## config.mk

```make
export PLATFORM = asap7
export DESIGN_NAME = fontrom_arb
export DESIGN_NICKNAME = d
export VERILOG_FILES = /design/src/rtl/fontrom_pkg.sv /design/src/rtl/fontrom_arb.sv
export SDC_FILE = /design/constraint.sdc
export NUM_CORES = 1
export LEC_CHECK = 0
export BUFFER_PORTS_ARGS = -buffer_cell BUFx2_ASAP7_75t_R
export CAP_MARGIN = 40
export CORE_MARGIN = 1.5
export CORE_UTILIZATION = 50
export CORNER = TC
export DETAILED_ROUTE_END_ITERATION = 7
export PLACE_DENSITY = 0.84
export SYNTH_ARGS = -nofsm -noshare
export SYNTH_HDL_FRONTEND = slang
export SYNTH_SLANG_ARGS = --single-unit
```

## constraint.sdc

```tcl
# times in ps, capacitances in fF
create_clock -name clk -period 310 [get_ports clk]
set_clock_uncertainty 20 [all_clocks]
set_input_delay 15.5 -clock clk [delete_from_list [all_inputs] [get_ports clk]]
set_output_delay 15.5 -clock clk [all_outputs]
set_load 1 [all_outputs]
```

## src/rtl/fontrom_pkg.sv

```systemverilog
// Shared types and helpers for the font ROM arbiter: slot owner tags,
// host FSM states and font ROM geometry.
package fontrom_pkg;

    localparam int GLYPH_ROWS  = 16;
    localparam int FONT_ADDR_W = 12;
    localparam int FONT_DATA_W = 8;

    typedef enum logic [1:0] {
        NONE = 2'd0,
        DISP = 2'd1,
        HOST = 2'd2
    } owner_e;

    typedef enum logic [1:0] {
        IDLE = 2'd0,
        WAIT = 2'd1,
        ACK  = 2'd2
    } host_state_e;

    function automatic logic [FONT_ADDR_W-1:0] glyph_addr(input logic [7:0] ch,
                                                          input logic [3:0] row);
        return {ch, row};
    endfunction

endpackage

```

## src/rtl/fontrom_arb.sv

```systemverilog
// Font ROM arbiter/sequencer: display fetches have strict priority, the host
// read port uses idle slots only. FONTROM_ARB_HIGH_BLANK_EN blanks codes 0x80-0xFF.
module fontrom_arb
    import fontrom_pkg::*;
#(
    parameter int STARVE_LIMIT = 64
) (
    input  logic                   clk,
    input  logic                   rst_n,
    input  logic                   disp_req,
    input  logic [7:0]             disp_char,
    input  logic [3:0]             disp_row,
    output logic                   disp_valid,
    output logic [FONT_DATA_W-1:0] disp_data,
    input  logic                   host_req,
    input  logic [FONT_ADDR_W-1:0] host_addr,
    output logic                   host_ack,
    output logic [FONT_DATA_W-1:0] host_data,
    output logic                   host_starved,
    output logic [FONT_ADDR_W-1:0] rom_addr,
    input  logic [FONT_DATA_W-1:0] rom_data
);

    localparam logic [7:0] LIMIT = 8'(STARVE_LIMIT);

    host_state_e            state_q, state_d;
    owner_e                 tag0_q, tag0_d, tag1_q;
    logic [FONT_ADDR_W-1:0] rom_addr_q, rom_addr_d;
    logic [7:0]             starve_q, starve_d;
    logic                   starved_q, starved_d;
    logic                   disp_valid_q, disp_valid_d;
    logic                   host_ack_q, host_ack_d;
    logic [FONT_DATA_W-1:0] disp_data_q, disp_data_d;
    logic [FONT_DATA_W-1:0] host_data_q, host_data_d;
    logic                   host_grant;
    logic                   blank0_d, blank0_q, blank1_q;

    // Slot decision and host FSM
    always_comb begin
        rom_addr_d = rom_addr_q;
        tag0_d     = NONE;
        state_d    = state_q;
        host_grant = 1'b0;
        blank0_d   = 1'b0;

        if (disp_req) begin
            rom_addr_d = glyph_addr(disp_char, disp_row);
            tag0_d     = DISP;
`ifdef FONTROM_ARB_HIGH_BLANK_EN
            blank0_d   = disp_char[7];
`endif
        end else if (state_q == IDLE && host_req) begin
            rom_addr_d = host_addr;
            tag0_d     = HOST;
            host_grant = 1'b1;
        end

        case (state_q)
            IDLE:    if (host_grant) state_d = WAIT;
            WAIT:    if (tag1_q == HOST) state_d = ACK;
            ACK:     state_d = IDLE;
            default: state_d = IDLE;
        endcase
    end

    // Starvation tracking: only counts cycles the display actually took from a waiting host
    always_comb begin
        starve_d = starve_q;
        if (!host_req || host_grant)
            starve_d = 8'd0;
        else if (state_q == IDLE && disp_req && starve_q != 8'hFF)
            starve_d = starve_q + 8'd1;
        starved_d = (starve_d >= LIMIT);
    end

    // Data return at the end of the two-stage tag pipeline
    always_comb begin
        disp_valid_d = (tag1_q == DISP);
        host_ack_d   = (tag1_q == HOST);
        disp_data_d  = disp_data_q;
        host_data_d  = host_data_q;
        if (disp_valid_d) disp_data_d = blank1_q ? '0 : rom_data;
        if (host_ack_d)   host_data_d = rom_data;
    end

    always_ff @(posedge clk or negedge rst_n) begin
        if (!rst_n) begin
            state_q      <= IDLE;
            tag0_q       <= NONE;
            tag1_q       <= NONE;
            blank0_q     <= 1'b0;
            blank1_q     <= 1'b0;
            rom_addr_q   <= '0;
            starve_q     <= 8'd0;
            starved_q    <= 1'b0;
            disp_valid_q <= 1'b0;
            host_ack_q   <= 1'b0;
            disp_data_q  <= '0;
            host_data_q  <= '0;
        end else begin
            state_q      <= state_d;
            tag0_q       <= tag0_d;
            tag1_q       <= tag0_q;
            blank0_q     <= blank0_d;
            blank1_q     <= blank0_q;
            rom_addr_q   <= rom_addr_d;
            starve_q     <= starve_d;
            starved_q    <= starved_d;
            disp_valid_q <= disp_valid_d;
            host_ack_q   <= host_ack_d;
            disp_data_q  <= disp_data_d;
            host_data_q  <= host_data_d;
        end
    end

    assign rom_addr     = rom_addr_q;
    assign disp_valid   = disp_valid_q;
    assign disp_data    = disp_data_q;
    assign host_ack     = host_ack_q;
    assign host_data    = host_data_q;
    assign host_starved = starved_q;

endmodule

```

After elaboration in Yosys (flattened, before gate mapping):

Cells that the tools add are included.

* $add $sub $neg: 1
* magnitude comparators: 1
* equal/unequal tests: 6
* multiplexer cells: 11
* reduce and logical (&&, ||, !) cells: 8

Operators with widths (count)
* $mux 12: 2
* $mux 8: 2
* $add 8x1->8 const B: 1
* $ge 8x7->1 const B: 1
* $mux 2: 4
* $ne 8x8->1 const B: 1
* $eq 2x1->1 const B: 2
* $ne 2x2->1 const B: 2
* $pmux 2 s2: 1
* $logic_and 1x1->1: 3
* $eq 2x2->1 const B: 1
* $logic_not 2->1: 1
* $mux 1: 2
* $reduce_and 2->1: 1
* $reduce_bool 2->1: 1
* $logic_not 1->1: 1
* $logic_or 1x1->1: 1

* register bits: 45

Depth between registers and ports, before layout:

Gate-level depths: netlist of run 1.

* depth after elaboration: 7
* mapped depth: 6
* mapped depth without buffers: 4

Least setup slack after synthesis of run 1:

Ideal clock, no wire load.

* path kind: register to register
* start: register starve_q[0]
* end: register starve_q[6]
* arrival time: 246.5 ps
* required time: 281.5 ps
* slack: 35.0 ps
* cell stages (with the launch flop): 6
* buffers on the path: 1
* cells stage by stage: DFFASRHQNx1 BUFx6f OR4x2 OR3x2 OR3x1 OA211x2

* longest elaborated chain between the ends: 4

RTL lines
* from (decl): RTL line fontrom_arb.sv:29 `logic [7:0] starve_q, starve_d;`
* from (signal assigned): RTL line fontrom_arb.sv:107 `starve_q <= starve_d;`
* parallel branches: the longest is 2 deep, another holds $add 8x1->8
* $mux 8 *: RTL line fontrom_arb.sv:71 `else if (state_q == IDLE && disp_req && starve_q != 8'hFF)`
* $mux 8 *: RTL line fontrom_arb.sv:69 `if (!host_req || host_grant)`
* named net starve_d[6]: RTL line fontrom_arb.sv:29

Mark *: on every way through the listed nets, which the timed path passes.
A chain may end at the register's enable or synchronous reset.

Worst setup path in the final report of run 1:

* start: register starve_q[1]
* end: register starve_q[6]

Same word-level chain as after synthesis.

==> results.sh, run 1 <==
export IMPL_outcome="complete, but fails checks"
export IMPL_violations="negative hold slack"
export IMPL_fin_hold_ws_ps=-5.01
export IMPL_peakVddDrop_mv=2.94
export IMPL_place_gp_congestion=0.518
export IMPL_p_per_area_nw_per_um2=10900
export IMPL_tns_ps=0
export IMPL_crit_type="flip-flop to flip-flop"
export IMPL_fmax_ghz=3.55
export IMPL_finalHoldViolCount=5
export IMPL_viasPerCell=5.54
export IMPL_finalInstanceArea_um2=44.6
export IMPL_period_needed_ps=282
export IMPL_grt_pass1_vias=2482
export IMPL_io_pins=67
export IMPL_required_ps=343
export IMPL_drv_slew=0
export IMPL_dieArea_um2=116
export IMPL_first_pass_iters=4
export IMPL_yosys_area_top_type="DFFASRHQNx1"
export IMPL_seqCellArea_um2=17.1
export IMPL_wire_per_inst_um=1.54
export IMPL_post_cts_setup_buffers=0
export IMPL_clk_pin_slew_ps=41
export IMPL_cp_start_kind="flip-flop"
export IMPL_antennaDiodeCount=0
export IMPL_wl_m3_um=343
export IMPL_yosys_top_cells_area="DFFASRHQNx1 (56%), AO21x1 (12%), NOR2x1 (6.3%), INVx1 (5.9%), AND2x2 (4.3%)"
export IMPL_synthesis_instances=211
export IMPL_cts_tree="done"
export IMPL_r2r_end="starve_q[6]"
export IMPL_maxCapViolCount=0
export IMPL_synth_common_cells="DFFASRHQNx1 (45), INVx1 (41), AO21x1 (40), NOR2x1 (22), AND2x2 (15)"
export IMPL_core_area_um2=58.8
export IMPL_reg2reg_slack_ps=28
export IMPL_clock_latency_ps=55
export IMPL_placed_area_um2=38.4
export IMPL_drt_iter0_markers=41
export IMPL_dp_cells=373
export IMPL_rows=28
export IMPL_die_y_um=10.8
export IMPL_crit_start="starve_q[1]"
export IMPL_cts_htree_levels=2
export IMPL_start_util_pct=51.6
export IMPL_wl_um=700
export IMPL_grt_pass1_wl_mm=1.11
export IMPL_cts_root_buffer="BUFx2"
export IMPL_die_w_um=10.8
export IMPL_critPathMaxStageDelay_ps=79
export IMPL_setup_viol=0
export IMPL_cp_end_kind="flip-flop"
export IMPL_async_flop_share_pct=100
export IMPL_syn_cell_area_um2=30.3
export IMPL_relSlewSlack_pct=34.7
export IMPL_arrival_ps=315
export IMPL_grt_util_all_layers_pct=7.48
export IMPL_yosysTopAreaCellShare_pct=56.2
export IMPL_synth_flop_cell="DFFASRHQNx1"
export IMPL_grt_max_degree=46
export IMPL_layout_nets=434
export IMPL_area_growth_pct=47.1
export IMPL_period_share_pct=90.8
export IMPL_final_core_util_pct=75.9
export IMPL_multi_input_comb_area_um2=10.9
export IMPL_cts_sinks=45
export IMPL_synth_seq_cells=45
export IMPL_drc=0
export IMPL_regToRegStartpoint="starve_q[1]"
export IMPL_layoutNonFillerInstCount=455
export IMPL_nFillCells=287
export IMPL_hpwl_um=449
export IMPL_io_buffers=66
export IMPL_yosysWarningCount=1
export IMPL_drt_m2_wl_um=235
export IMPL_syn_area_per_cell_um2=0.144
export IMPL_p_leak_nw=29.3
export IMPL_grt_overflow=0
export IMPL_yosysMostFrequentCell="DFFASRHQNx1"
export IMPL_cts_buffers=5
export IMPL_slowest_stage="DFFASRHQNx1"
export IMPL_wl_m4_um=84
export IMPL_ant_nets=0
export IMPL_layout_drive_gt1_share_pct=44.4
export IMPL_rr_worst_depth=4
export IMPL_rsz0062_at_grt="false"
export IMPL_hp_class="input port to asynchronous set/reset pin"
export IMPL_worst_pin_slew_ps=209
export IMPL_synth_seq_area_share_pct=56.2
export IMPL_dr_total_vias=2522
export IMPL_yosysUniqueCellTypes=21
export IMPL_endpoint="starve_q[6]"
export IMPL_crit_chain="OR4x2, OR3x2, OR3x1, OA211x2"
export IMPL_clockBufferDepth=2
export IMPL_path_max_fanout=5
per-layer routing:
| metal | part of all wire, % | GRT usage (%) |
|---|---|---|
| M2 | 34 | 14.6 |
| M3 | 49 | 15.8 |
| M4 | 12 | 3.26 |
| M5 | 5.1 | 2.71 |
| M6 | 0 | 0 |
| M7 | 0 | 0 |
where the power goes:
group	total, mW	leakage [nW]	switching (mW)	internal, mW
clock network	0.100	1.02	0.0536	0.0465
logic	0.179	20.9	0.0858	0.0931
registers	0.208	7.38	0.0227	0.185
total	0.487	29.3	0.162	0.325
logic make-up after synthesis:
kind of cell           count (synthesis)  synth area share (%)
AO/OA/AOI/OAI                         58                  18.3
buffers and inverters                 48                  7.83
flip-flops                            45                  56.2
other                                  1                 0.144
AND/OR/NAND/NOR                       59                  17.5
worst max-delay path, delay by kind of cell (launching register included):
kind	cells	cell delay [ps]
and+or+nand+nor	3	145
DFF	1	79
AOI/OAI and AO/OA	1	34
timing repair:
action	CTS	global route
endpoints found under the hold margin	82	1
resized for setup	0	0
hold buffers	73	1
final cells by class:
class | instances | share of cell area [%]
flip-flops and latches | 45 | 38.2
inverters | 41 | 4.02
well taps | 56 | 3.66
tie cells | 45 | 4.41
repair buffers | 143 | 23.5
clock buffers | 8 | 1.89
multi-input cells | 117 | 24.3
flip-flops by register name, indices dropped and copies added (netlist names):
name	flops
host_starved	1
tag1_q	2
host_ack	1
host_data	8
disp_data	8
rom_addr	12
starve_q	8
tag0_q	2
state_q	2
disp_valid	1
metrics by stage:
step                      hold WS, ps  total power, mW  worst slack (ps)
after global placement           19.3            0.366              40.2
after detailed placement         19.8            0.369              36.1
final                           -5.01            0.487              28.5
after CTS                       0.231            0.486              30.3
after global routing            0.172            0.503              23.9
after floorplan                 -25.7            0.311              35.0
layout by cell type (no fill, tap or decap), types with 3 or more instances in the layout:
master,n
BUFx2,146
INVx1,41
DFFASRHQNx1,45
NAND2x1,3
OA21x2,3
OA211x2,5
NOR2x1,22
TIEHIx1,45
AO21x1,40
AND2x2,15
AND3x1,9
OAI21x1,8
BUFx3,3
OR3x1,4
worst min-delay path by stage:
stage	startpoint	end	slack [ps]	cells after the start
floorplan	rst_n	disp_data[0]	-26	0
global placement	disp_req	tag0_q[0]	19	1
detailed placement	disp_req	tag0_q[0]	20	1
CTS	rom_data[6]	host_data[6]	0.2	5
global route	rom_data[6]	host_data[6]	0.2	5
finish	rst_n	starve_q[4]	-5	3
(Power assumes the default switching activity.)
==> inputs of run 2 (changes only) <==
- CORE_UTILIZATION: 50 -> 25
- PLACE_DENSITY: 0.84 -> 0.52
- clock period: 310 -> 275 ps (I/O delays scaled with it)
==> run 2 against run 1 <==
- the flow still finishes with violations (negative hold slack)
- final area rose by 2.9%
- critical endpoint is now starve_q[1]
- critical path type unchanged
- combinational power grew 13%
- critical path depth grew 1
- die area up 69%
- flip-flop and latch count is the same
- highest routed layer unchanged
==> results.sh, run 2 (same netlist as run 1, synthesis figures left out) <==
export IMPL_outcome="complete, but fails checks"
export IMPL_violations="negative hold slack"
export IMPL_crit_buf_inv=1
export IMPL_wire_per_inst_um=1.40
export IMPL_cts_sinks=45
export IMPL_cts_tree="done"
export IMPL_first_pass_iters=2
export IMPL_dieArea_um2=196
export IMPL_crit_family="compound AO/OA/AOI/OAI gates"
export IMPL_path_depth=5
export IMPL_antennaDiodeCount=0
export IMPL_layout_nets=440
export IMPL_die_w_um=14.0
export IMPL_worst_pin_slew_ps=206
export IMPL_cts_htree_levels=2
export IMPL_clock_latency_ps=57
export IMPL_fmax_ghz=3.79
export IMPL_r2r_end="starve_q[1]"
export IMPL_grt_max_degree=46
export IMPL_core_area_um2=118
export IMPL_final_cell_mix="BUFx2 (138), DFFASRHQNx1 (45), TIEHIx1 (45), INVx1 (41), AO21x1 (40)"
export IMPL_viasPerCell=5.01
export IMPL_place_gp_congestion=0.508
export IMPL_hp_class="input port to asynchronous set/reset pin"
export IMPL_path_max_fanout=8
export IMPL_finalInstanceArea_um2=45.9
export IMPL_setup_ws_ps=11.0
export IMPL_cp_end_kind="flip-flop"
export IMPL_endpoint="starve_q[1]"
export IMPL_maxCapViolCount=0
export IMPL_crit_start="starve_q[2]"
export IMPL_tns_ps=0
export IMPL_pre_cts_slack_ps=14.2
export IMPL_cp_common_cell="OAI21x1"
export IMPL_finalHoldViolCount=3
export IMPL_rows=40
export IMPL_dp_cells=405
export IMPL_clk_pin_slew_ps=26
export IMPL_reg2reg_slack_ps=11
export IMPL_cp_start_kind="flip-flop"
export IMPL_period_share_pct=96.0
export IMPL_relSlewSlack_pct=35.6
export IMPL_start_util_pct=25.6
export IMPL_drc=0
export IMPL_grt_overflow=0
export IMPL_post_cts_setup_buffers=0
export IMPL_layoutNonFillerInstCount=485
export IMPL_crit_type="flip-flop to flip-flop"
export IMPL_clockBufferDepth=2
export IMPL_drv_slew=0
export IMPL_crit_chain="OR4x2, BUFx3, OAI21x1, OAI21x1, OA211x2"
export IMPL_grt_util_all_layers_pct=4.22
export IMPL_placed_area_um2=39.8
export IMPL_die_y_um=14.0
export IMPL_dr_total_vias=2430
export IMPL_final_common_cell="BUFx2"
export IMPL_arrival_ps=296
export IMPL_grt_pass1_vias=2345
export IMPL_critPathMaxStageDelay_ps=74
export IMPL_rsz0062_at_grt="false"
export IMPL_ant_nets=0
export IMPL_area_growth_pct=51.4
export IMPL_io_pins=67
export IMPL_slowest_stage="DFFASRHQNx1"
export IMPL_io_buffers=66
export IMPL_largest_register_ffs=12
export IMPL_p_per_area_nw_per_um2=11900
export IMPL_required_ps=307
export IMPL_wl_um=678
export IMPL_period_needed_ps=264
export IMPL_cts_buffers=5
export IMPL_drt_iter0_markers=28
export IMPL_rr_worst_depth=5
export IMPL_peakVddDrop_mv=5.78
export IMPL_fin_hold_ws_ps=-2.03
export IMPL_regToRegStartpoint="starve_q[2]"
export IMPL_setup_viol=0
export IMPL_p_leak_nw=30.7
export IMPL_cts_root_buffer="BUFx4"
export IMPL_grt_pass1_wl_mm=1.10
export IMPL_hpwl_um=483
export IMPL_layout_drive_gt1_share_pct=45.2
run 2: repair_timing:
action	CTS	global route
hold buffers	71	1
gates resized for setup	0	0
endpoints found under the hold margin	80	1
run 2: tightest hold or removal path: stages:
cell and delay [ps]:
BUFx2 13, BUFx2 16, BUFx2 79
run 2: cell type report:
cell class / count / area [um2]
fill: 633 / 72.4
sequential: 45 / 17.1
timing repair buffer: 149 / 11.1
multi-input combinational: 117 / 10.9
tap: 80 / 2.33
tie: 45 / 1.97
inverter: 41 / 1.79
clock buffer: 6 / 0.685
clock inverter: 2 / 0.160
run 2: routing by layer:
metal	up-vias	track usage (%)	wire, um
M1	1008	-	-
M2	1267	9.59	278
M3	126	8.02	305
M4	29	2.05	71
M5	0	1.01	22
M6	0	0	0
M7	-	0	0
run 2: stage by stage:
step | utilization (%) | power, mW
6_report | 38.8 | 0.548
2_1_floorplan | - | 0.351
3_3_place_gp | 33.7 | 0.420
4_1_cts | 38.7 | 0.556
5_1_grt | 38.8 | 0.576
3_5_place_dp | 33.7 | 0.420
run 2: worst min-delay path by stage:
stage          depth (start not counted)   startpoint      endpoint  slack (ps)
2_1_floorplan                          0        rst_n  disp_data[0]         -27
3_3_place_gp                           2  rom_data[7]  disp_data[7]          20
3_5_place_dp                           2  rom_data[3]  disp_data[3]          20
4_1_cts                                5  rom_data[6]  host_data[6]        0.02
5_1_grt                                5  disp_row[1]   rom_addr[1]        0.06
6_report                               3        rst_n  disp_data[4]          -2
run 2: power by group:
| group | internal, mW | total [mW] | switching, mW |
|---|---|---|---|
| combinational | 0.107 | 0.202 | 0.0953 |
| sequential | 0.210 | 0.234 | 0.0240 |
| clock | 0.0484 | 0.112 | 0.0640 |
==> inputs of run 3 (changes only) <==
- CELL_PAD_IN_SITES_DETAIL_PLACEMENT: not set -> 0
- CELL_PAD_IN_SITES_GLOBAL_PLACEMENT: not set -> 1
- PLACE_DENSITY: 0.52 -> 0.61
==> run 3 against run 2 <==
- first-iteration DRC count down 54%
- register-to-register slack gained 5 ps
- largest power group unchanged
- hold slack better by 4.0 ps
- utilization is 0.68 points higher
- the run now ends clean
- critical path type unchanged
- final area up 1.7%
==> results.sh, run 3 (same netlist as run 1, synthesis figures left out) <==
export IMPL_grt_overflow=0
export IMPL_switchingPower_mw=0.186
export IMPL_clockBufferDepth=2
export IMPL_place_gp_congestion=0.490
export IMPL_placed_area_um2=39.8
export IMPL_layout_drive_gt1_share_pct=46.6
export IMPL_ant_nets=0
export IMPL_fmax_ghz=3.86
export IMPL_regToRegStartpoint="starve_q[3]"
export IMPL_cts_sinks=45
export IMPL_hpwl_um=495
export IMPL_dieArea_um2=196
export IMPL_maxCapViolCount=0
export IMPL_clock_latency_ps=58
export IMPL_finalHoldViolCount=0
export IMPL_period_share_pct=94.3
export IMPL_drv_slew=0
export IMPL_layout_nets=451
export IMPL_io_pins=67
export IMPL_io_buffers=66
export IMPL_final_cell_mix="BUFx2 (149), DFFASRHQNx1 (45), TIEHIx1 (45), INVx1 (41), AO21x1 (40)"
export IMPL_die_w_um=14.0
export IMPL_cp_end_kind="flip-flop"
export IMPL_setup_viol=0
export IMPL_wl_um=700
export IMPL_crit_type="flip-flop to flip-flop"
export IMPL_start_util_pct=25.6
export IMPL_path_max_fanout=8
export IMPL_cts_root_buffer="BUFx4"
export IMPL_tns_ps=0
export IMPL_area_growth_pct=54.1
export IMPL_first_pass_iters=2
export IMPL_power_internal_mw=0.368
export IMPL_pwr_share_clk_pct=20.7
export IMPL_grt_max_degree=46
export IMPL_seqPwrFrac_pct=42.1
export IMPL_core_area_um2=118
export IMPL_largest_register_ffs=12
export IMPL_drt_iter0_markers=13
export IMPL_dr_total_vias=2542
export IMPL_cts_htree_levels=2
export IMPL_endpoint="starve_q[1]"
export IMPL_die_y_um=14.0
export IMPL_multi_input_comb_area_um2=10.9
export IMPL_arrival_ps=293
export IMPL_outcome="complete, no violations"
export IMPL_peakVddDrop_mv=4.59
export IMPL_p_leak_nw=31.5
export IMPL_antennaDiodeCount=0
export IMPL_rows=40
export IMPL_grt_util_all_layers_pct=4.40
export IMPL_grt_pass1_wl_mm=1.13
export IMPL_hp_class="input port to asynchronous set/reset pin"
export IMPL_grt_pass1_vias=2447
export IMPL_seqCellArea_um2=17.1
export IMPL_cts_buffers=5
export IMPL_switching_share_pct=33.6
export IMPL_clk_pin_slew_ps=26
export IMPL_rsz0062_at_grt="false"
export IMPL_rr_worst_depth=5
export IMPL_nFillCells=636
export IMPL_worst_pin_slew_ps=201
export IMPL_cts_tree="done"
export IMPL_final_common_cell="BUFx2"
export IMPL_cp_start_kind="flip-flop"
export IMPL_drc=0
export IMPL_viasPerCell=5.13
export IMPL_period_needed_ps=259
export IMPL_required_ps=309
export IMPL_finalInstanceArea_um2=46.7
export IMPL_reg2reg_slack_ps=16
export IMPL_wire_per_inst_um=1.41
export IMPL_p_per_area_nw_per_um2=11900
export IMPL_relSlewSlack_pct=37.1
export IMPL_r2r_end="starve_q[1]"
export IMPL_crit_start="starve_q[3]"
export IMPL_power_frac_comb_pct=37.2
-- run 3: cell count changes in the layout (fill, tap and decap cells not counted), sizes merged --
| cell | before | now |
|---|---|---|
| BUF | 155 | 166 |
-- run 3: cell type report --
type                    count  area share, %
inverters                  41           3.84
repair buffers            160           25.4
tie cells                  45           4.21
clock buffers               6           1.47
multi-input cells         117           23.2
clock inverters             2          0.343
flip-flops and latches     45           36.5
well taps                  80           4.99
-- run 3: per-stage QoR --
step | utilization [%] | total power, mW | setup WS [ps] | hold slack, ps | cells
after global placement | 33.7 | 0.418 | 21.8 | 19.9 | 405
after detailed placement | 33.7 | 0.419 | 18.1 | 20.0 | 405
after global routing | 39.5 | 0.583 | 10.5 | 1.19 | 496
final | 39.5 | 0.555 | 15.8 | 1.93 | 496
after CTS | 39.1 | 0.561 | 15.5 | 0.0438 | 490
after floorplan | - | 0.351 | 0.0328 | -27.4 | 255
-- run 3: worst min-delay path by stage --
stage | from | to | slack [ps] | depth (start not counted)
6_report | rst_n | host_data[4] | 2 | 3
5_1_grt | disp_char[0] | rom_addr[4] | 1 | 5
4_1_cts | rom_data[4] | host_data[4] | 0.04 | 5
3_5_place_dp | rom_data[1] | disp_data[1] | 20 | 2
3_3_place_gp | rom_data[3] | disp_data[3] | 20 | 2
2_1_floorplan | rst_n | disp_data[0] | -27 | 0
-- run 3: power by group through the flow --
| stage | Sequential, mW | Clock (mW) | Combinational (mW) |
|---|---|---|---|
| 6_report | 0.234 | 0.115 | 0.206 |
| 5_1_grt | 0.236 | 0.125 | 0.221 |
| 4_1_cts | 0.234 | 0.118 | 0.209 |
| 3_5_place_dp | 0.238 | 0 | 0.181 |
| 3_3_place_gp | 0.238 | 0 | 0.180 |
| 2_1_floorplan | 0.236 | 0 | 0.115 |
-- run 3: critical path: stages (launching register included) --
cell and delay, ps:
DFFASRHQNx1 68, OR4x2 50, BUFx3 25, OAI21x1 38, OAI21x1 17, OA211x2 37
-- run 3: routing by layer --
| layer | routed length [um] | global-route usage, % | vias up |
|---|---|---|---|
| M1 | - | - | 1030 |
| M2 | 285 | 9.65 | 1375 |
| M3 | 322 | 8.38 | 108 |
| M4 | 61 | 2.17 | 29 |
| M5 | 31 | 1.43 | 0 |
| M6 | 0 | 0 | 0 |
| M7 | 0 | 0 | - |
-- run 3: timing repair --
item / CTS / global route
hold buffers: 77 / 6
setup buffers: 0 / 0
resized for setup: 0 / 0
hold endpoints to repair: 81 / 6
